**src/rtl/fetch_stage_pkg.sv**
```systemverilog
// Shared definitions for the IF stage: the default NOP encoding and the stage state type.
package fetch_stage_pkg;

  // SLL r0,r0,0 -- decodes as a no-op in the ID control unit
  localparam logic [31:0] NOP_INSTR_DEF = 32'h0000_0000;

  typedef enum logic {
    ST_RUN    = 1'b0,
    ST_HALTED = 1'b1
  } fetch_state_e;

endpackage

```
**src/rtl/fetch_stage_next_pc_sel.sv**
```systemverilog
// Priority selection of the next PC and IF/ID update action:
// branch > stall > halt > jump > sequential.
module next_pc_sel #(
  parameter int PC_WIDTH = 32
) (
  input  logic                 branch_taken_i,
  input  logic [PC_WIDTH-1:0]  branch_target_i,
  input  logic                 stall_i,
  input  logic                 halt_i,
  input  logic                 jump_i,
  input  logic [PC_WIDTH-1:0]  pc_i,
  input  logic [PC_WIDTH-1:0]  pc_plus4_i,
  input  logic [PC_WIDTH-29:0] pp4_hi_i,
  input  logic [25:0]          jump_index_i,
  output logic [PC_WIDTH-1:0]  pc_next_o,
  output logic                 if_id_load_o,
  output logic                 if_id_flush_o,
  output logic                 pp4_clear_o,
  output logic                 halt_req_o
);

  always_comb begin
    pc_next_o     = pc_i;
    if_id_load_o  = 1'b0;
    if_id_flush_o = 1'b0;
    pp4_clear_o   = 1'b0;
    halt_req_o    = 1'b0;
    if (branch_taken_i) begin
      // The ID instruction is on the wrong path, so this beats stall/halt/jump.
      pc_next_o     = branch_target_i;
      if_id_flush_o = 1'b1;
      pp4_clear_o   = 1'b1;
    end else if (stall_i) begin
      pc_next_o = pc_i;
    end else if (halt_i) begin
      if_id_flush_o = 1'b1;
      halt_req_o    = 1'b1;
    end else if (jump_i) begin
      pc_next_o     = {pp4_hi_i, jump_index_i, 2'b00};
      if_id_flush_o = 1'b1;
    end else begin
      pc_next_o    = pc_plus4_i;
      if_id_load_o = 1'b1;
    end
  end

endmodule

```
**src/rtl/fetch_stage.sv**
```systemverilog
// MIPS IF stage: PC register, IF/ID register, RUN/HALTED state and debug counters.
module fetch_stage
  import fetch_stage_pkg::*;
#(
  parameter int          PC_WIDTH  = 32,
  parameter int          CNT_WIDTH = 32,
  parameter logic [31:0] NOP_INSTR = NOP_INSTR_DEF
) (
  input  logic                 clk,
  input  logic                 reset_n,
  input  logic                 Enable,
  input  logic                 Stall,
  input  logic                 BranchTaken,
  input  logic [PC_WIDTH-1:0]  BranchTarget,
  input  logic                 JumpD,
  input  logic                 HaltD,
  output logic [PC_WIDTH-1:0]  ImemAddr,
  input  logic [31:0]          ImemData,
  output logic [31:0]          InstrD,
  output logic [PC_WIDTH-1:0]  PcPlus4D,
  output logic                 Halted,
  output logic [CNT_WIDTH-1:0] CycleCount,
  output logic [CNT_WIDTH-1:0] InstrCount
);

  logic [PC_WIDTH-1:0]  pc_q, pc_d, pp4_q, pp4_d, pc_plus4, pc_next;
  logic [31:0]          instr_q, instr_d;
  logic [CNT_WIDTH-1:0] cyc_q, cyc_d, icnt_q, icnt_d;
  fetch_state_e         state_q, state_d;
  logic                 if_id_load, if_id_flush, pp4_clear, halt_req;

  assign pc_plus4 = pc_q + PC_WIDTH'(4);

  next_pc_sel #(.PC_WIDTH(PC_WIDTH)) u_next_pc_sel (
    .branch_taken_i (BranchTaken),
    .branch_target_i(BranchTarget),
    .stall_i        (Stall),
    .halt_i         (HaltD),
    .jump_i         (JumpD),
    .pc_i           (pc_q),
    .pc_plus4_i     (pc_plus4),
    .pp4_hi_i       (pp4_q[PC_WIDTH-1:28]),
    .jump_index_i   (instr_q[25:0]),
    .pc_next_o      (pc_next),
    .if_id_load_o   (if_id_load),
    .if_id_flush_o  (if_id_flush),
    .pp4_clear_o    (pp4_clear),
    .halt_req_o     (halt_req)
  );

  always_comb begin
    pc_d    = pc_q;
    pp4_d   = pp4_q;
    instr_d = instr_q;
    cyc_d   = cyc_q;
    icnt_d  = icnt_q;
    state_d = state_q;
    // With Enable low every register holds and all redirect inputs are dropped.
    if (Enable) begin
      if (state_q == ST_RUN) begin
        cyc_d = cyc_q + CNT_WIDTH'(1);
        pc_d  = pc_next;
        if (if_id_load) begin
          instr_d = ImemData;
          pp4_d   = pc_plus4;
          icnt_d  = icnt_q + CNT_WIDTH'(1);
        end else if (if_id_flush) begin
          instr_d = NOP_INSTR;
        end
        if (pp4_clear) pp4_d = '0;
        if (halt_req) state_d = ST_HALTED;
      end else begin
        instr_d = NOP_INSTR;
      end
    end
  end

  always_ff @(posedge clk or negedge reset_n) begin
    if (!reset_n) begin
      pc_q    <= '0;
      pp4_q   <= '0;
      instr_q <= NOP_INSTR;
      cyc_q   <= '0;
      icnt_q  <= '0;
      state_q <= ST_RUN;
    end else begin
      pc_q    <= pc_d;
      pp4_q   <= pp4_d;
      instr_q <= instr_d;
      cyc_q   <= cyc_d;
      icnt_q  <= icnt_d;
      state_q <= state_d;
    end
  end

  assign ImemAddr   = pc_q;
  assign InstrD     = instr_q;
  assign PcPlus4D   = pp4_q;
  assign Halted     = (state_q == ST_HALTED);
  assign CycleCount = cyc_q;
  assign InstrCount = icnt_q;

endmodule

```
**config.mk**
```make
export PLATFORM = asap7
export DESIGN_NAME = fetch_stage
export DESIGN_NICKNAME = d
export VERILOG_FILES = /design/src/rtl/fetch_stage_pkg.sv /design/src/rtl/fetch_stage_next_pc_sel.sv /design/src/rtl/fetch_stage.sv
export SDC_FILE = /design/constraint.sdc
export NUM_CORES = 1
export LEC_CHECK = 0
export BUFFER_PORTS_ARGS = -buffer_cell BUFx2_ASAP7_75t_R
export CAP_MARGIN = 25
export CORE_UTILIZATION = 55
export CORNER = BC
export DETAILED_ROUTE_END_ITERATION = 10
export MAX_ROUTING_LAYER = M5
export PLACE_DENSITY = 0.88
export SLEW_MARGIN = 20
export SYNTH_ARGS = -nofsm -noshare
export SYNTH_HDL_FRONTEND = slang
export SYNTH_SLANG_ARGS = --single-unit
```
**constraint.sdc**
```tcl
# times in ps, capacitances in fF
create_clock -name clk -period 320 [get_ports clk]
set_input_delay 64 -clock clk [delete_from_list [all_inputs] [get_ports clk]]
set_output_delay 64 -clock clk [all_outputs]
set_load 3 [all_outputs]
```
==> results of run 1 <==
==> power groups by stage <==
stage               registers [mW]  logic (mW)  clock network, mW
global placement             0.869       0.755                  0
global route                 0.868       0.793              0.712
CTS                          0.859       0.763              0.689
detailed placement           0.872       0.760                  0
floorplan                    0.809       0.609                  0
finish                       0.862       0.764              0.686
==> worst paths after layout <==
path,start,to,cells after the start
max in group asynchronous,reset_n,InstrD[9]$_DFFE_PN0P_,2
hold / removal,reset_n,InstrCount[17]$_DFFE_PN0P_,1
min in group clk,ImemData[26],InstrD[26]$_DFFE_PN0P_,2
setup / recovery,CycleCount[0]$_DFFE_PN0P_,CycleCount[30]$_DFFE_PN0P_,5
hold reg to reg,PcPlus4D[26]$_DFFE_PN0P_,PcPlus4D[26]$_DFFE_PN0P_,1
setup reg to reg,CycleCount[0]$_DFFE_PN0P_,CycleCount[30]$_DFFE_PN0P_,5
==> cell families (layout without fill, tap and decap cells) <==
logic type,after synthesis,count (layout),share of synthesized area [%]
buf+inv,221,448,9.20
simple gates,196,196,15.0
xor+xnor,64,64,8.33
compound gates,194,194,18.3
other cells,1,161,0.0352
flops,161,161,49.1
==> routing by layer <==
metal	routed length (µm)	vias to the layer above	track usage, %
M7	0	-	-
M6	0	0	-
M5	106	0	3.29
M4	457	133	5.37
M3	1450	867	24.9
M2	952	5159	27.5
M1	-	3437	-
==> flip-flops by register name, indices dropped and copies added, names as in the netlist <==
signal / count
Halted: 1
InstrD: 32
ImemAddr: 32
PcPlus4D: 32
CycleCount: 32
InstrCount: 32
==> cell type report <==
type / instances / area [µm²]
fill: 1100 / 68.4
sequential: 161 / 61.0
multi-input combinational: 454 / 51.9
timing repair buffer: 248 / 18.6
inverter: 168 / 7.35
tie: 161 / 7.04
clock buffer: 20 / 3.85
tap: 110 / 3.21
clock inverter: 12 / 1.59
==> worst max-delay path, cell delays in order, from the launching register on <==
cell and delay (ps):
DFFASRHQNx1 51, OR4x1 34, OR5x1 56, OR5x1 57
OR4x1 36, XNOR2x1 10
==> synthesized netlist by cell type, drive strengths merged (3+ instances only) <==
cell type / n
AND2: 14
AND3: 9
AO21: 25
AO221: 5
AO32: 52
AOI21: 8
AOI211: 3
AOI22: 5
BUF: 53
DFFASRHQN: 161
INV: 168
NAND2: 19
NOR2: 19
NOR3: 4
OA21: 19
OA211: 22
OAI21: 33
OAI22: 21
OR2: 19
OR3: 55
OR4: 40
OR5: 15
XNOR2: 63
==> cells in the final DEF (no fill, tap or decap), drive strengths merged, types with 21 or more instances in the layout <==
cell type and instances:
INV 178, OR4 40, OAI21 33, OR3 55
BUF 268, TIEHI 161, OAI22 21, AO21 25
AO32 52, XNOR2 63, DFFASRHQN 161, OA211 22
==> metrics by stage <==
step                      instance area [µm²]  setup WS (ps)  total power [mW]  utilization, %
after floorplan                           131           73.9              1.42               -
after global placement                    149           42.2              1.62            66.9
after detailed placement                  149           39.7              1.63            66.9
after CTS                                 155           58.7              2.31            69.3
after global routing                      155           53.1              2.37            69.3
final                                     155           58.7              2.31            69.3
==> flow_summary_export.csv, run 1 <==
group,metric,value,unit
outcome,outcome,"complete, no violations",
floorplan,core,223,µm²
routing,vias,9596,
yosys,ys.flop_type,"DFFASRHQNx1",
cts,clock_sinks,161,
routing,ant_nets,0,
pwr,power_frac_seq,37.3,%
yosys,synth_top_area_share,49.1,%
floorplan,core.rowCount,55,
yosys,synth_area,124,µm²
finish,antenna_cells,0,
timing,skew,5.81,ps
placed_design,dp.cells,1302,
routing,drc_errors,0,
cts,cts_setup_buffers,0,
floorplan,die_h,17.0,µm
hold_path,hp-class,"in2async",
pwr,switching_share,39.1,%
cts,cts_tree,"done",
yosys,yosysWarnings,1,
yosys,synth.distinct_cells,35,
timing,tightest_slew,122,ps
setup_path,crit_path_start_kind,"register",
finish,fin_nets,1282,
global_routing,grt_pass1_wl,4.56,mm
yosys,ys_seq_elements,161,
pwr,internal_power,1.41,mW
placed_design,port_buffers,231,
global_routing,overflow,0,
cts,cts_buffers,17,
floorplan,num_io_pins,232,
pwr,p_per_area,15000,nW/µm²
routing,routed_wl,2.96,mm
floorplan,floorplan.initialDensity,55.8,%
timing,finalCritPeriodShare,81.7,%
setup_path,crit_arrival,309,ps
yosys,synthTopCellsByArea,"DFFASRHQNx1, XNOR2x2, INVx1",
timing,fmax,3.83,GHz
pwr,pwr-share-comb,33.0,%
yosys,ys_seq_area_share,49.1,%
finish,fin_cells,1334,
yosys,synth_top_area_cell,"DFFASRHQNx1",
finish,drive_above_1_share,34.2,%
timing,hold_slack,4.83,ps
routing,wl_per_cell,2.22,µm
pwr,clockPowerShare,29.7,%
timing,slew_headroom,61.8,%
cts,ctsHtreeMaxLevel,4,
yosys,synth.avg_cell_area,0.149,µm²
yosys,synthArstFlopShare,100,%
floorplan,dieArea,290,µm²
placed_design,gp_congestion,0.683,
floorplan,die_w,17.0,µm
yosys,synth_cells,837,
setup_path,worstSetupEndpointType,"register",
cts,cts_hold_buf,0,
cts,clockBufferDepth,2,
setup_path,crit_fanout,9,
placed_design,hpwl,2.30,mm
timing,maxSlewViolCount,0,
routing,drtIter0Drc,227,
cts,clk_transition_reported_paths,14,ps
cts,cts_root_buf,"BUFx4",
cts,worstSkewPairLatency,64,ps
flow_run,maxCapViolations,0,
timing,finalSetupTns,0,ps
global_routing,grt_max_degree,55,
routing,via_per_inst,7.19,
global_routing,track_usage,16.2,%
cts,post_cts_resized,0,
timing,setup_viol,0,
pwr,power.leakage,77.2,nW
routing,dr.pass1.iters,4,
global_routing,first_global_vias,8911,
timing,min_period,261,ps
pwr,ir_drop,0.00582,V
setup_path,crit_required,368,ps
timing,hold_violations,0,
setup_path,reg2reg_slack,59,ps
finish,syn_to_final_growth,24.2,%
timing,rsz0062_at_grt,"false",
pwr,switching_power,0.903,mW
setup_path,critPathKind,"reg2reg",
Note: power is estimated with default switching activity, not from simulation.
==> run 2, diff against run 1 <==
--- a/config.mk
+++ b/config.mk
@@ -5,13 +5,14 @@
 export SDC_FILE = /design/constraint.sdc
 export NUM_CORES = 1
 export LEC_CHECK = 0
+export ABC_AREA = 1
 export BUFFER_PORTS_ARGS = -buffer_cell BUFx2_ASAP7_75t_R
 export CAP_MARGIN = 25
-export CORE_UTILIZATION = 55
+export CORE_UTILIZATION = 51
 export CORNER = BC
 export DETAILED_ROUTE_END_ITERATION = 10
 export MAX_ROUTING_LAYER = M5
-export PLACE_DENSITY = 0.88
+export PLACE_DENSITY = 0.85
 export SLEW_MARGIN = 20
 export SYNTH_ARGS = -nofsm -noshare
 export SYNTH_HDL_FRONTEND = slang
==> constraint.sdc (replaced) <==
# times in ps, capacitances in fF
create_clock -name clk -period 220 [get_ports clk]
set_input_delay 44 -clock clk [delete_from_list [all_inputs] [get_ports clk]]
set_output_delay 44 -clock clk [all_outputs]
set_load 3 [all_outputs]
==> flow_summary_export.csv, run 2 <==
group,metric,value,unit
yosys,synth.avg_cell_area,0.139,µm²
yosys,synth_compound_area_share,18.1,%
yosys,yosys.area_share.simple,23.1,%
yosys,synth_fa_ha_area_share,0,%
setup_path,crit_required,176,ps
finish,postLayoutCoreUtil,65.9,%
global_routing,overflow,0,
cts,post_cts_resized,0,
cts,ctsHtreeMaxLevel,4,
floorplan,die_w,18.8,µm
yosys,synthTopCellsByCount,"INVx1, DFFASRHQNx1, NOR2x1",
yosys,synth_top_area_cell,"DFFASRHQNx1",
pwr,p_per_area,21800,nW/µm²
setup_path,worstSetupEndpointType,"output pin",
finish,antenna_cells,0,
setup_path,crit_fanout,3,
yosys,yosysWarnings,1,
global_routing,grt_pass1_wl,5.48,mm
routing,wl_per_cell,2.17,µm
yosys,synth_area,144,µm²
timing,slew_headroom,64.7,%
timing,hold_slack,3.24,ps
cts,clockBufferDepth,2,
timing,setup_viol,0,
routing,wl_m2,1.22,mm
placed_design,port_buffers,231,
floorplan,num_io_pins,232,
cts,clock_sinks,161,
global_routing,track_usage,16.1,%
global_routing,grt_max_degree,44,
routing,dr.pass1.iters,4,
setup_path,path_cells,"BUFx3, INVx1, BUFx2",
pwr,switching_power,1.63,mW
setup_path,crit_family,"flip-flops",
setup_path,crit_buf_inv,3,
yosys,synth_top_area_share,42.4,%
timing,finalSetupTns,0,ps
timing,tightest_slew,113,ps
pwr,switching_share,41.1,%
finish,final_cell_mix,"BUFx2, INVx1, DFFASRHQNx1, TIEHIx1, NOR2x1",
placed_design,gp_congestion,0.690,
yosys,synthTopCellsByArea,"DFFASRHQNx1, XOR2x2, NOR2x1",
timing,min_period,211,ps
floorplan,core,276,µm²
finish,drive_above_1_share,34.5,%
routing,dr_wl_m3,1.70,mm
outcome,outcome,"complete, no violations",
hold_path,hp-class,"in2async",
cts,cts_tree,"done",
yosys,synthXorXnorAreaFrac,7.70,%
yosys,synth_comb_area_leader,"simple AND/OR/NAND/NOR gates",
routing,routed_wl,3.57,mm
yosys,yosysMostFrequentCell,"INVx1",
timing,fmax,4.75,GHz
pwr,clockPowerShare,25.1,%
routing,vias,11400,
finish,layout_commonest_cell,"BUFx2",
setup_path,reg2reg_slack,10,ps
routing,m4RoutedLength,488,µm
placed_design,hpwl,2.76,mm
pwr,power.leakage,92.9,nW
floorplan,floorplan.initialDensity,52.2,%
timing,skew,5.26,ps
finish,fin_nets,1584,
flow_run,maxCapViolations,0,
setup_path,rr_worst_depth,8,
setup_path,slowest_stage,"DFFASRHQNx1",
cts,cts_buffers,17,
routing,via_per_inst,6.89,
routing,ant_nets,0,
floorplan,die_h,18.8,µm
setup_path,r2r-start,"ImemAddr[15]$_DFFE_PN0P_",
routing,drc_errors,0,
pwr,power_frac_seq,33.0,%
yosys,ys_seq_area_share,42.4,%
yosys,ys_seq_elements,161,
setup_path,cp_slowest_stage_delay,52,ps
timing,finalCritPeriodShare,95.7,%
yosys,ys.flop_type,"DFFASRHQNx1",
setup_path,crit_cells,3,
setup_path,timing.rr.end,"ImemAddr[31]$_DFFE_PN0P_",
yosys,synthArstFlopShare,100,%
cts,cts_root_buf,"BUFx4",
cts,worstSkewPairLatency,65,ps
pwr,pwr-share-comb,41.9,%
global_routing,first_global_vias,10700,
pwr,internal_power,2.33,mW
cts,clk_transition_reported_paths,13,ps
yosys,synth_cells,1037,
timing,rsz0062_at_grt,"false",
pwr,total_power,3.96,mW
routing,drtIter0Drc,272,
timing,hold_violations,0,
floorplan,dieArea,354,µm²
floorplan,core.rowCount,61,
setup_path,critPathKind,"reg2out",
yosys,synth.distinct_cells,43,
setup_path,crit_path_start_kind,"register",
timing,maxSlewViolCount,0,
setup_path,crit_arrival,167,ps
finish,syn_to_final_growth,26.3,%
pwr,ir_drop,0.00782,V
[run 2: layer usage]
layer,track usage [%],part of all wire (%),up-vias
M1,-,-,4126
M2,29.1,34,6076
M3,24.2,48,978
M4,4.19,14,174
M5,3.45,4.5,0
M6,-,0,0
M7,-,0,-
[run 2: repair_timing]
action,in CTS,in global routing
setup buffers,0,0
hold endpoints to repair,88,2
endpoints found under the setup margin,0,0
hold buffers,62,2
[run 2: cell type report]
cell class                 instances  area, µm²
multi-input combinational        635       70.4
tap                              122       3.56
timing repair buffer             339       26.0
inverter                         198       8.82
fill                            1366       93.9
tie                              161       7.04
clock buffer                      22       4.04
sequential                       161       61.0
clock inverter                    10      0.919
[run 2: power by group through the flow]
stage | Sequential, mW | Combinational (mW) | Clock, mW
floorplan | 1.32 | 1.14 | 0
global placement | 1.32 | 1.62 | 0
detailed placement | 1.33 | 1.63 | 0
CTS | 1.31 | 1.66 | 1.00
global route | 1.32 | 1.73 | 1.03
finish | 1.31 | 1.66 | 0.993
[run 2: worst reg2reg max path: stages (launching register included)]
cell and delay, ps:
DFFASRHQNx1 59, NOR2x1 22, NAND2x1 21, NOR2x1 17
NAND2x1 18, NOR2x2 12, XOR2x2 28, AOI21x1 9
OAI21x1 11
[run 2: how the worst max path moves through the flow]
stage	start	end	slack, ps
after global placement	Enable	InstrCount[25]$_DFFE_PN0P_	15
after CTS	InstrCount[6]$_DFFE_PN0P_	InstrCount[6]	7
after global routing	InstrCount[6]$_DFFE_PN0P_	InstrCount[6]	4
final	ImemAddr[13]$_DFFE_PN0P_	ImemAddr[13]	9
after floorplan	ImemAddr[2]$_DFFE_PN0P_	ImemAddr[31]$_DFFE_PN0P_	20
after detailed placement	Stall	InstrCount[25]$_DFFE_PN0P_	13
[run 2: logic make-up (layout without fill, tap and decap cells)]
| group | Yosys count | in the layout |
|---|---|---|
| other | 1 | 161 |
| AO/OA/AOI/OAI | 237 | 237 |
| buffers and inverters | 240 | 569 |
| XOR/XNOR | 69 | 69 |
| AND/OR/NAND/NOR | 329 | 329 |
| flip-flops | 161 | 161 |
[run 2: stage by stage]
step                      worst slack (ps)  area (µm²)  cells
after CTS                             7.36         182   1646
final                                 9.41         182   1648
after global routing                  3.51         182   1648
after detailed placement              12.6         172   1552
after global placement                14.8         172   1552
after floorplan                       20.3         151   1197
